<file path="src/rtl/alu_issue_stage.sv">
// ID/EX issue stage: holds one decoded instruction and presents forwarded ALU operands.
// Latency: 1 cycle from capture to out_valid when no hazard is present.
// Backpressure: in_ready drops while the entry is held by !out_ready or a load-use stall.
module alu_issue_stage #(
   parameter int XLEN  = 32,
   parameter int RADDR = 5
) (
   input  logic             clk,
   input  logic             rst,
   input  logic             flush,
   input  logic             in_valid,
   output logic             in_ready,
   input  logic [XLEN-1:0]  in_pc,
   input  logic [RADDR-1:0] in_rs1_addr,
   input  logic [RADDR-1:0] in_rs2_addr,
   input  logic [XLEN-1:0]  in_rs1_data,
   input  logic [XLEN-1:0]  in_rs2_data,
   input  logic [XLEN-1:0]  in_imm,
   input  logic             in_src_a,
   input  logic             in_src_b,
   input  logic [3:0]       in_alu_ctrl,
   input  logic [RADDR-1:0] in_rd_addr,
   input  logic             in_reg_write,
   input  logic             exm_valid,
   input  logic             exm_reg_write,
   input  logic             exm_is_load,
   input  logic [RADDR-1:0] exm_rd_addr,
   input  logic [XLEN-1:0]  exm_result,
   input  logic             wb_valid,
   input  logic             wb_reg_write,
   input  logic [RADDR-1:0] wb_rd_addr,
   input  logic [XLEN-1:0]  wb_data,
   output logic             out_valid,
   input  logic             out_ready,
   output logic [XLEN-1:0]  out_op_a,
   output logic [XLEN-1:0]  out_op_b,
   output logic [3:0]       out_alu_ctrl,
   output logic [XLEN-1:0]  out_store_data,
   output logic [XLEN-1:0]  out_pc,
   output logic [RADDR-1:0] out_rd_addr,
   output logic             out_reg_write,
   output logic             out_illegal
);

   typedef struct packed {
      logic [XLEN-1:0]  pc;
      logic [XLEN-1:0]  rs1_data;
      logic [XLEN-1:0]  rs2_data;
      logic [XLEN-1:0]  imm;
      logic [RADDR-1:0] rs1_addr;
      logic [RADDR-1:0] rs2_addr;
      logic [RADDR-1:0] rd_addr;
      logic             src_a;
      logic             src_b;
      logic [3:0]       alu_ctrl;
      logic             reg_write;
      logic             illegal;
   } entry_t;

   entry_t ent;
   entry_t cap;
   logic   v;

   logic wb_wr, exm_wr;
   logic cap_wb1, cap_wb2, hold_wb1, hold_wb2;
   logic fwd1, fwd2;
   logic load_hazard, capture, retire, code_ok;
   logic [XLEN-1:0] rs1_eff, rs2_eff;

   function automatic logic legal_code(input logic [3:0] c);
      case (c)
         4'b0000, 4'b1000, 4'b0001, 4'b0010, 4'b0011,
         4'b0100, 4'b0101, 4'b1101, 4'b0110, 4'b0111: legal_code = 1'b1;
         default:                                      legal_code = 1'b0;
      endcase
   endfunction

   // x0 never matches a bypass source, so all match terms exclude address 0.
   assign wb_wr    = wb_valid && wb_reg_write;
   assign exm_wr   = exm_valid && exm_reg_write;
   assign cap_wb1  = wb_wr && (in_rs1_addr != '0) && (wb_rd_addr == in_rs1_addr);
   assign cap_wb2  = wb_wr && (in_rs2_addr != '0) && (wb_rd_addr == in_rs2_addr);
   assign hold_wb1 = wb_wr && (ent.rs1_addr != '0) && (wb_rd_addr == ent.rs1_addr);
   assign hold_wb2 = wb_wr && (ent.rs2_addr != '0) && (wb_rd_addr == ent.rs2_addr);
   assign fwd1     = exm_wr && (ent.rs1_addr != '0) && (exm_rd_addr == ent.rs1_addr);
   assign fwd2     = exm_wr && (ent.rs2_addr != '0) && (exm_rd_addr == ent.rs2_addr);

   assign rs1_eff  = fwd1 ? exm_result : ent.rs1_data;
   assign rs2_eff  = fwd2 ? exm_result : ent.rs2_data;

   // rs2 always counts as used since it also feeds the store data path.
   assign load_hazard = exm_is_load && ((fwd1 && !ent.src_a) || fwd2);

   assign out_valid = v && !load_hazard;
   assign retire    = out_valid && out_ready;
   assign in_ready  = !v || retire;
   assign capture   = in_valid && in_ready;
   assign code_ok   = legal_code(in_alu_ctrl);

   // Build the entry to be captured, applying x0 zeroing, WB bypass and illegal-code squash.
   always_comb begin
      cap           = '0;
      cap.pc        = in_pc;
      cap.imm       = in_imm;
      cap.rs1_addr  = in_rs1_addr;
      cap.rs2_addr  = in_rs2_addr;
      cap.rd_addr   = in_rd_addr;
      cap.src_a     = in_src_a;
      cap.src_b     = in_src_b;
      cap.reg_write = in_reg_write;
      cap.alu_ctrl  = code_ok ? in_alu_ctrl : 4'b0000;
      cap.illegal   = !code_ok;
      if (in_rs1_addr == '0)
         cap.rs1_data = '0;
      else
         cap.rs1_data = cap_wb1 ? wb_data : in_rs1_data;
      if (in_rs2_addr == '0)
         cap.rs2_data = '0;
      else
         cap.rs2_data = cap_wb2 ? wb_data : in_rs2_data;
   end

   // Entry register: reset > flush > capture > retire > WB snoop while held.
   always_ff @(posedge clk) begin
      if (rst) begin
         v   <= 1'b0;
         ent <= '0;
      end else if (flush) begin
         v <= 1'b0;
      end else if (capture) begin
         v   <= 1'b1;
         ent <= cap;
      end else if (retire) begin
         v <= 1'b0;
      end else if (v) begin
         if (hold_wb1) ent.rs1_data <= wb_data;
         if (hold_wb2) ent.rs2_data <= wb_data;
      end
   end

   assign out_op_a       = ent.src_a ? ent.pc  : rs1_eff;
   assign out_op_b       = ent.src_b ? ent.imm : rs2_eff;
   assign out_store_data = rs2_eff;
   assign out_alu_ctrl   = ent.alu_ctrl;
   assign out_pc         = ent.pc;
   assign out_rd_addr    = ent.rd_addr;
   assign out_reg_write  = ent.reg_write && v;
   assign out_illegal    = ent.illegal && v;

endmodule

</file>
<file path="config.mk">
export PLATFORM = ihp-sg13g2
export DESIGN_NAME = alu_issue_stage
export DESIGN_NICKNAME = d
export VERILOG_FILES = /design/src/rtl/alu_issue_stage.sv
export SDC_FILE = /design/constraint.sdc
export NUM_CORES = 1
export LEC_CHECK = 0
export ABC_AREA = 1
export BUFFER_PORTS_ARGS = -buffer_cell sg13g2_buf_2
export CAP_MARGIN = 30
export CORE_MARGIN = 22
export CORE_UTILIZATION = 25
export DETAILED_ROUTE_END_ITERATION = 16
export PLACE_DENSITY = 0.48
export SLEW_MARGIN = 0
export SYNTH_ARGS = -nofsm -noshare
export SYNTH_HDL_FRONTEND = slang
export SYNTH_SLANG_ARGS = --single-unit
</file>
<file path="constraint.sdc">
create_clock -name clk -period 2.5 [get_ports clk]
set_input_delay 0.125 -clock clk [delete_from_list [all_inputs] [get_ports clk]]
set_output_delay 0.125 -clock clk [all_outputs]
set_load 0.01 [all_outputs]
</file>
==> reports/metrics.cfg, run 1 <==
[clock_tree]
cts.path.max_buffers = 3
ctsHoldBuffers = 41
cts_tree = built
insertion_delay_ns = 0.30
htree_levels = 5
cts_resized = 0
cts_root_buffer = buf_16
cts_sinks = 152
cts_post_setup_buffers_inserted = 0
numCtsBuffers = 49
clk_pin_slew_ns = 0.02

[worst_hold_path]
hold_class = primary input to register

[grt]
grt_overflow = 0
grt_usage = 0.08188
grt_pass1_wl_mm = 92.82
first_global_vias = 12240
grt_max_degree = 17
antenna_found_initial = 0

[sta]
fanout_violations = 1
max_freq_ghz = 0.4656
setup-violations-final = 0
grt_setup_unrepaired = no
slew_viol_final = 0
maxSlewHeadroom = 0.8633
fin_skew_ns = 0.008117
setup_tns_ns = 0
fin_ws_ns = 0.3522
worst_pin_slew_ns = 0.3427
fin_crit_ns = 2.148
fin_crit_sh = 0.8591
hold_viol_final = 0

[power]
total_power_mw = 8.522
ir_drop_mv = 5.592
power_density_mw_per_mm2 = 319.8
power_leakage_nw = 3278

[status]
violations = fanout limit
status = complete, but fails checks

[setup_path]
cpPeakStageDelay_ns = 0.34
worstPathRequired_ns = 2.67
path_common_cell = nand2_1
cp_cell_sequence = inv_2 -> nand3_1 -> nor2_2 -> nor2_1 -> nand2_2 -> buf_2 -> nand2_1 -> nand2_1 -> a21oi_2 -> nor2_2 -> nand2b_1 -> buf_1 -> buf_1 -> nor2_1 -> nand2_1 -> a21oi_1
endpoint_kind = register
start_kind = register
crit_arrival_ns = 2.32
critPathKind = register to register
cpMaxStageDelayCell = nand2b_1
crit_fanout = 8

[yosys]
syn_area_per_cell_um2 = 12.51
synth_cell_types = 27
synth-compound-area-share = 0.1844
ys_warn_count = 1
synth.area.top_cells = dfrbpq_1 38%, nand2_1 9.9%, o21ai_1 8.6%
yosysSeqAreaShare = 0.3830
synth_area_leader_cell = dfrbpq_1
synth-simple-area-share = 0.2860
synth_area_mm2 = 0.01944
synth_xor_area_frac = 0.006719
ys_seq_elements = 152
synth_comb_area_leader = simple AND/OR/NAND/NOR gates
yosysTopAreaCellShare = 0.3830
muxShareOfSynthArea = 0
synth_cells = 1554

[route]
num_vias = 11660
detail_route.wl_per_cell_um = 30.11
post-route-drc-count = 0
dr_wl_metal3_mm = 32.81
drt_first_iter_violations = 541
wl_metal2_mm = 30.94
routed_via_density = 5.303
drt-pass1-iter-count = 7
wl_metal4_mm = 2.433
top_layer = Metal5
wirelength_mm = 66.22
ant_nets = 0

[floorplan]
dieArea_mm2 = 0.1042
core_area_mm2 = 0.07682
io_pins = 375
start_util = 0.2531
core.rowCount = 73
die-width_um = 322.9
die_height_um = 322.9
nWellTaps = 0

[cells_and_area]
final_cell_mix = 382 x buf_2, 266 x nand2_1, 203 x inv_1, 184 x o21ai_1, 157 x buf_1
layout.cells.non_filler = 2199
area.growth.synth_to_final_pct = 37.05
drive_above_1_share = 0.2838
mostFrequentLayoutCell = buf_2
diodes = 0
nNetsFinal = 2427

[placed_design]
portBuffers = 374
gp_congestion = 0.5856
dp_slack_ns = 0.3103
dp_cells = 2097
dp_hpwl_mm = 56.87

[job]
maxCapViolCount = 0

## through the flow
stage | util | hold slack (ns) | area, um2
global route | 0.3469 | 0.0003091 | 26650
floorplan | - | 0.1837 | 20540
detailed placement | 0.3078 | 0.2790 | 23650
finish | 0.3469 | 0.03754 | 26650
CTS | 0.3460 | 0.0001363 | 26580
global placement | 0.3078 | 0.2744 | 23650
## cell usage after synthesis, drive strengths merged
library cell    n
nand2         384
inv           202
o21ai         184
nor2          181
a21oi         157
buf           152
dfrbpq        152
nand3          69
a22oi          43
nor3            8
xnor2           7
nand4           4
nand2b          3
nor2b           2
xor2            2
a221oi          1
nand3b          1
nor4            1
tiehi           1
## cell type report
cell class / count / area (um2)
Inverter: 202 / 1112
Sequential cell: 152 / 7446
Timing Repair Buffer: 589 / 5440
Fill cell: 5228 / 50180
Clock buffer: 49 / 2223
Clock inverter: 8 / 43.55
Multi-Input combinational cell: 1047 / 9279
Tie cell: 152 / 1103
## flip-flops by register name, indices dropped and copies added (netlist names)
| signal | cells |
|---|---|
| out_pc | 32 |
| out_alu_ctrl | 4 |
| out_rd_addr | 5 |
| ent | 110 |
| v | 1 |
## power by group
part,internal (mW),total [mW],switching [mW]
clock,2.85,3.91,1.06
sequential,3.49,3.53,0.0427
combinational,0.434,1.09,0.651
## metal layers
layer / vias to the layer above / GRT usage
Metal1: 6154 / -
Metal2: 5246 / 0.1776
Metal3: 256 / 0.1473
Metal4: 6 / 0.005590
Metal5: - / 0
## worst max-delay path: cells and delay by family, from the launching register on
kind	cells	cell delay, ns
compound gates	2	0.13
buf+inv	4	0.56
flops	1	0.20
simple gates	10	1.13
## cell families (layout without fill, tap and decap cells)
group	Yosys count	in the layout
XOR/XNOR	9	9
AO/OA/AOI/OAI	385	385
flip-flops	152	152
other	1	152
buffers and inverters	354	848
AND/OR/NAND/NOR	653	653
## final timing paths
path	cells past startpoint	to	start	slack, ns
worst max-delay path	16	out_alu_ctrl[2]	ent[16]	0.35
worst min-delay path	3	out_pc[4]	in_pc[4]	0.04
worst max register to register	16	out_alu_ctrl[2]	ent[16]	0.35
worst min register to register	2	out_rd_addr[1]	out_rd_addr[1]	0.28
No activity file was read; power rests on OpenSTA's default activity.
==> run 2, diff against run 1 <==
==> constraint.sdc (replaced) <==
create_clock -name clk -period 2.5 [get_ports clk]
set_input_delay 0.5 -clock clk [delete_from_list [all_inputs] [get_ports clk]]
set_output_delay 0.5 -clock clk [all_outputs]
set_load 0.01 [all_outputs]
==> run 2 against run 1 <==
The run still ends with fanout limit unresolved; die area unchanged; sequential power about the same; non-clock buffer count decreased by 36; clock skew hardly changed; final area is 2.4% lower; flip-flop and latch count stayed put; combinational power shrank 5%; largest cell class unchanged; highest routed layer unchanged.
==> reports/metrics.cfg, run 2 (synthesis results as in run 1) <==
[power]
power_leakage_nw = 3298
ir_drop_mv = 21.61
power_density_mw_per_mm2 = 326.5

[cells_and_area]
final_area_mm2 = 0.02600
mostFrequentLayoutCell = buf_2
diodes = 0
final_cell_mix = 393 x buf_2, 266 x nand2_1, 203 x inv_1, 184 x o21ai_1, 155 x a21oi_1
largest_reg_flops = 110
area.growth.synth_to_final_pct = 33.73
drive_above_1_share = 0.2950
nNetsFinal = 2391
fin_util = 0.3385
top_register = ent
fill_cells = 5301

[setup_path]
worstPathRequired_ns = 2.00
critPathKind = primary input to output pin
worstRegToRegCells = 15
startpoint = exm_reg_write
crit_fanout = 7
start_kind = primary input
rrSetupSlack_ns = 0.44
endpoint_kind = output pin
crit_end = out_op_a[31]
r2r_end = out_alu_ctrl[2]
crit_arrival_ns = 1.82
r2r_start = ent[16]

[floorplan]
io_pins = 375
die_height_um = 322.9
die-width_um = 322.9
core.rowCount = 73
dieArea_mm2 = 0.1042
core_area_mm2 = 0.07682
nWellTaps = 0
start_util = 0.2531

[clock_tree]
clk_pin_slew_ns = 0.02
ctsHoldBuffers = 0
numCtsBuffers = 49
cts_post_setup_buffers_inserted = 0
cts.path.max_buffers = 3
cts_resized = 0
cts_tree = built
cts_sinks = 152
cts_root_buffer = buf_16
insertion_delay_ns = 0.30
htree_levels = 5

[worst_hold_path]
hold_class = register to register
holdPathStages = 2

[grt]
use_metal3 = 0.1464
metal2_usage = 0.1864
busiest_layer = Metal2
grt_overflow = 0
first_global_vias = 12040
grt_max_degree = 17
grt_pass1_wl_mm = 92.97
metal4_usage = 0.0006626
grt_usage = 0.08247
antenna_found_initial = 0

[route]
wl_metal4_mm = 1.770
wirelength_mm = 66.66
wl_metal2_mm = 32.01
num_vias = 11550
ant_nets = 0
post-route-drc-count = 0
routed_via_density = 5.339
detail_route.wl_per_cell_um = 30.82
dr_wl_metal3_mm = 32.88
drt-pass1-iter-count = 4
drt_first_iter_violations = 573

[status]
violations = fanout limit
status = complete, but fails checks

[sta]
fanout_violations = 1
setup-violations-final = 0
grt_setup_unrepaired = no
fin_crit_ns = 2.316
max_freq_ghz = 0.4318
worst_pin_slew_ns = 0.2837
maxSlewHeadroom = 0.8868
hold_viol_final = 0
setup_tns_ns = 0
slew_viol_final = 0
hold_slack_ns = 0.2827
fin_crit_sh = 0.9263
fin_skew_ns = 0.008302
fin_ws_ns = 0.1843

[placed_design]
dp_slack_ns = 0.1751
dp_hpwl_mm = 57.25
dpl_cell_area_mm2 = 0.02373
portBuffers = 374
gp_congestion = 0.5796

[job]
maxCapViolCount = 0

==> run 2: changes by cell type in the layout (fill, tap and decap cells not counted), sizes merged <==
cell	before	now
buf	593	602
dlygate4sd3	45	0
==> run 2: critical path, stage by stage <==
cell	delay, ns
buf_2	0.05
nand2_1	0.07
nor2_1	0.08
nand2_1	0.07
nor2_2	0.09
nand2_1	0.15
inv_1	0.07
buf_1	0.20
buf_1	0.20
a21oi_1	0.09
a22oi_1	0.11
buf_2	0.14
==> run 2: where the power goes <==
group	switching (mW)	total, mW	internal (mW)
clock	1.07	3.92	2.85
combinational	0.640	1.04	0.398
sequential	0.0448	3.53	3.49
==> run 2: final cells by class <==
class	count	area [um2]	share of cell area
inverters	202	1112	0.04278
repair buffers	553	4794	0.1844
clock inverters	8	43.55	0.001675
clock buffers	49	2223	0.08548
multi-input cells	1047	9279	0.3569
tie cells	152	1103	0.04243
flip-flops and latches	152	7446	0.2864
==> run 2: metrics by stage <==
stage	instances	total power, mW
floorplan	1705	4.132
global placement	2106	4.593
detailed placement	2106	4.596
CTS	2163	8.550
global route	2163	8.794
finish	2163	8.489
==> run 2: worst min-delay path by stage <==
stage	startpoint	to	slack, ns
after global placement	out_rd_addr[3]	out_rd_addr[3]	0.27
after CTS	out_rd_addr[2]	out_rd_addr[2]	0.29
after detailed placement	out_rd_addr[1]	out_rd_addr[1]	0.28
after floorplan	out_alu_ctrl[3]	out_alu_ctrl[3]	0.26
final	out_rd_addr[1]	out_rd_addr[1]	0.28
after global routing	out_rd_addr[3]	out_rd_addr[3]	0.30
==> run 2: layer usage <==
| layer | share of wire | up-vias |
|---|---|---|
| Metal1 | - | 6083 |
| Metal2 | 0.48 | 5234 |
| Metal3 | 0.49 | 229 |
| Metal4 | 0.027 | 2 |
| Metal5 | 0.000030 | - |
==> run 3, diff against run 2 <==
- CAP_MARGIN: 30 -> not set
- PLACE_DENSITY: 0.48 -> not set
- REMOVE_ABC_BUFFERS: not set -> 1
==> run 3 against run 2 <==
The run still ends with fanout limit unresolved; critical path depth stayed put; utilization about the same; via count is 0.63% higher; fmax increased by 1.2%; first-iteration DRC count down 6.8%; final area rose by 0.15%; global-route usage down 0.72 points; power decreased by 0.19%; register-to-register slack worse by 0.16 ns; critical path type unchanged.
==> reports/metrics.cfg, run 3 (synthesis results as in run 1) <==
[status]
status = complete, but fails checks
violations = fanout limit

[sta]
setup-violations-final = 0
fin_crit_ns = 2.288
fin_crit_sh = 0.9152
max_freq_ghz = 0.4371
fanout_violations = 1
maxSlewHeadroom = 0.8306
worst_pin_slew_ns = 0.4247
setup_tns_ns = 0
hold_viol_final = 0
hold_slack_ns = 0.2818
fin_ws_ns = 0.2120
slew_viol_final = 0
fin_skew_ns = 0.02648
grt_setup_unrepaired = no

[power]
p_int_mw = 6.735
netSwitchingFraction = 0.2047
total_power_mw = 8.472
power_leakage_nw = 3320
p_switching_mw = 1.735
power_density_mw_per_mm2 = 325.4
seqPwrFrac = 0.417
power_frac_clock = 0.464
combPwrFrac = 0.119
ir_drop_mv = 7.300

[floorplan]
die_height_um = 322.9
die-width_um = 322.9
core.rowCount = 73
io_pins = 375
start_util = 0.2531
nWellTaps = 0
core_area_mm2 = 0.07682
dieArea_mm2 = 0.1042

[job]
maxCapViolCount = 0

[grt]
grt_pass1_wl_mm = 87.05
grt_overflow = 0
grt_max_degree = 17
grt_usage = 0.07528
antenna_found_initial = 0
first_global_vias = 11700

[placed_design]
gp_congestion = 0.5957
dpl_cell_area_mm2 = 0.02377
dp_slack_ns = -0.01055
portBuffers = 374
dp_cells = 2102
dp_hpwl_mm = 51.66

[clock_tree]
cts_tree = built
cts_resized = 0
insertion_delay_ns = 0.31
cts_post_setup_buffers_inserted = 0
cts_sinks = 152
htree_levels = 5
clk_pin_slew_ns = 0.02
cts.path.max_buffers = 3
cts_root_buffer = buf_16
ctsHoldBuffers = 0
numCtsBuffers = 49

[cells_and_area]
final_area_mm2 = 0.02604
layout.cells.non_filler = 2159
final_cell_mix = 402 x buf_2, 266 x nand2_1, 203 x inv_1, 184 x o21ai_1, 155 x a21oi_1
area.growth.synth_to_final_pct = 33.92
nNetsFinal = 2387
drive_above_1_share = 0.3006
fin_util = 0.3389
diodes = 0
largest_reg_flops = 110
top_register = ent
mostFrequentLayoutCell = buf_2

[setup_path]
start_kind = primary input
crit_fanout = 8
crit_arrival_ns = 1.79
rrSetupSlack_ns = 0.28
path_common_cell = nand2_1
cpMaxStageDelayCell = buf_1
critical_path_depth = 12
cpPeakStageDelay_ns = 0.20
cp_cell_sequence = buf_2 -> nand2_1 -> a21oi_1 -> nand2_1 -> nor2_1 -> nand2_2 -> buf_1 -> buf_1 -> a21oi_1 -> nand2_1 -> o21ai_1 -> buf_2
worstPathRequired_ns = 2.00
critPathKind = primary input to output pin
endpoint_kind = output pin
critical_path.top_delay_family = buffers and inverters
worstRegToRegCells = 15
crit_buf_inv = 4

[route]
routed_via_density = 5.383
post-route-drc-count = 0
ant_nets = 0
wirelength_mm = 61.18
num_vias = 11620
drt-pass1-iter-count = 5
drt_first_iter_violations = 534
detail_route.wl_per_cell_um = 28.34

[worst_hold_path]
hold_class = register to register
holdPathStages = 2

==> run 3: cell types whose count changed in the layout (fill, tap and decap cells not counted) <==
cell and change:
buf_4 -2, buf_2 +9, buf_8 +4, buf_1 -15
==> run 3: worst paths after layout <==
kind | start | to
min reg2reg | out_rd_addr[1] | out_rd_addr[1]
max reg2reg | ent[16] | out_alu_ctrl[0]
max | exm_reg_write | out_op_b[31]
min | out_rd_addr[1] | out_rd_addr[1]
==> run 3: metal layers <==
layer   wire length, um  part of all wire  vias to the layer above  track usage
Metal1                -                 -                     6081            -
Metal2            30850              0.50                     5252       0.1796
Metal3            28570              0.47                      284       0.1266
Metal5               13           0.00021                        -            0
Metal4             1741             0.028                        4   0.00008282
==> run 3: layout make-up <==
| cell class | count | area (um2) |
|---|---|---|
| tie | 152 | 1103 |
| sequential | 152 | 7446 |
| timing repair buffer | 549 | 4832 |
| multi-input combinational | 1047 | 9279 |
| clock inverter | 8 | 43.55 |
| inverter | 202 | 1112 |
| fill | 5159 | 50780 |
| clock buffer | 49 | 2223 |
==> run 3: power groups by stage <==
stage	clock network (mW)	logic [mW]	registers [mW]
after CTS	3.99	1.01	3.53
final	3.93	1.01	3.53
after global placement	0	0.989	3.55
after detailed placement	0	1.00	3.55
after global routing	4.11	1.12	3.54
after floorplan	0	0.547	3.55
==> run 3: worst min-delay path: stages, from the launching register on <==
cell	delay [ns]
dfrbpq_1	0.17
inv_1	0.03
a21oi_1	0.05
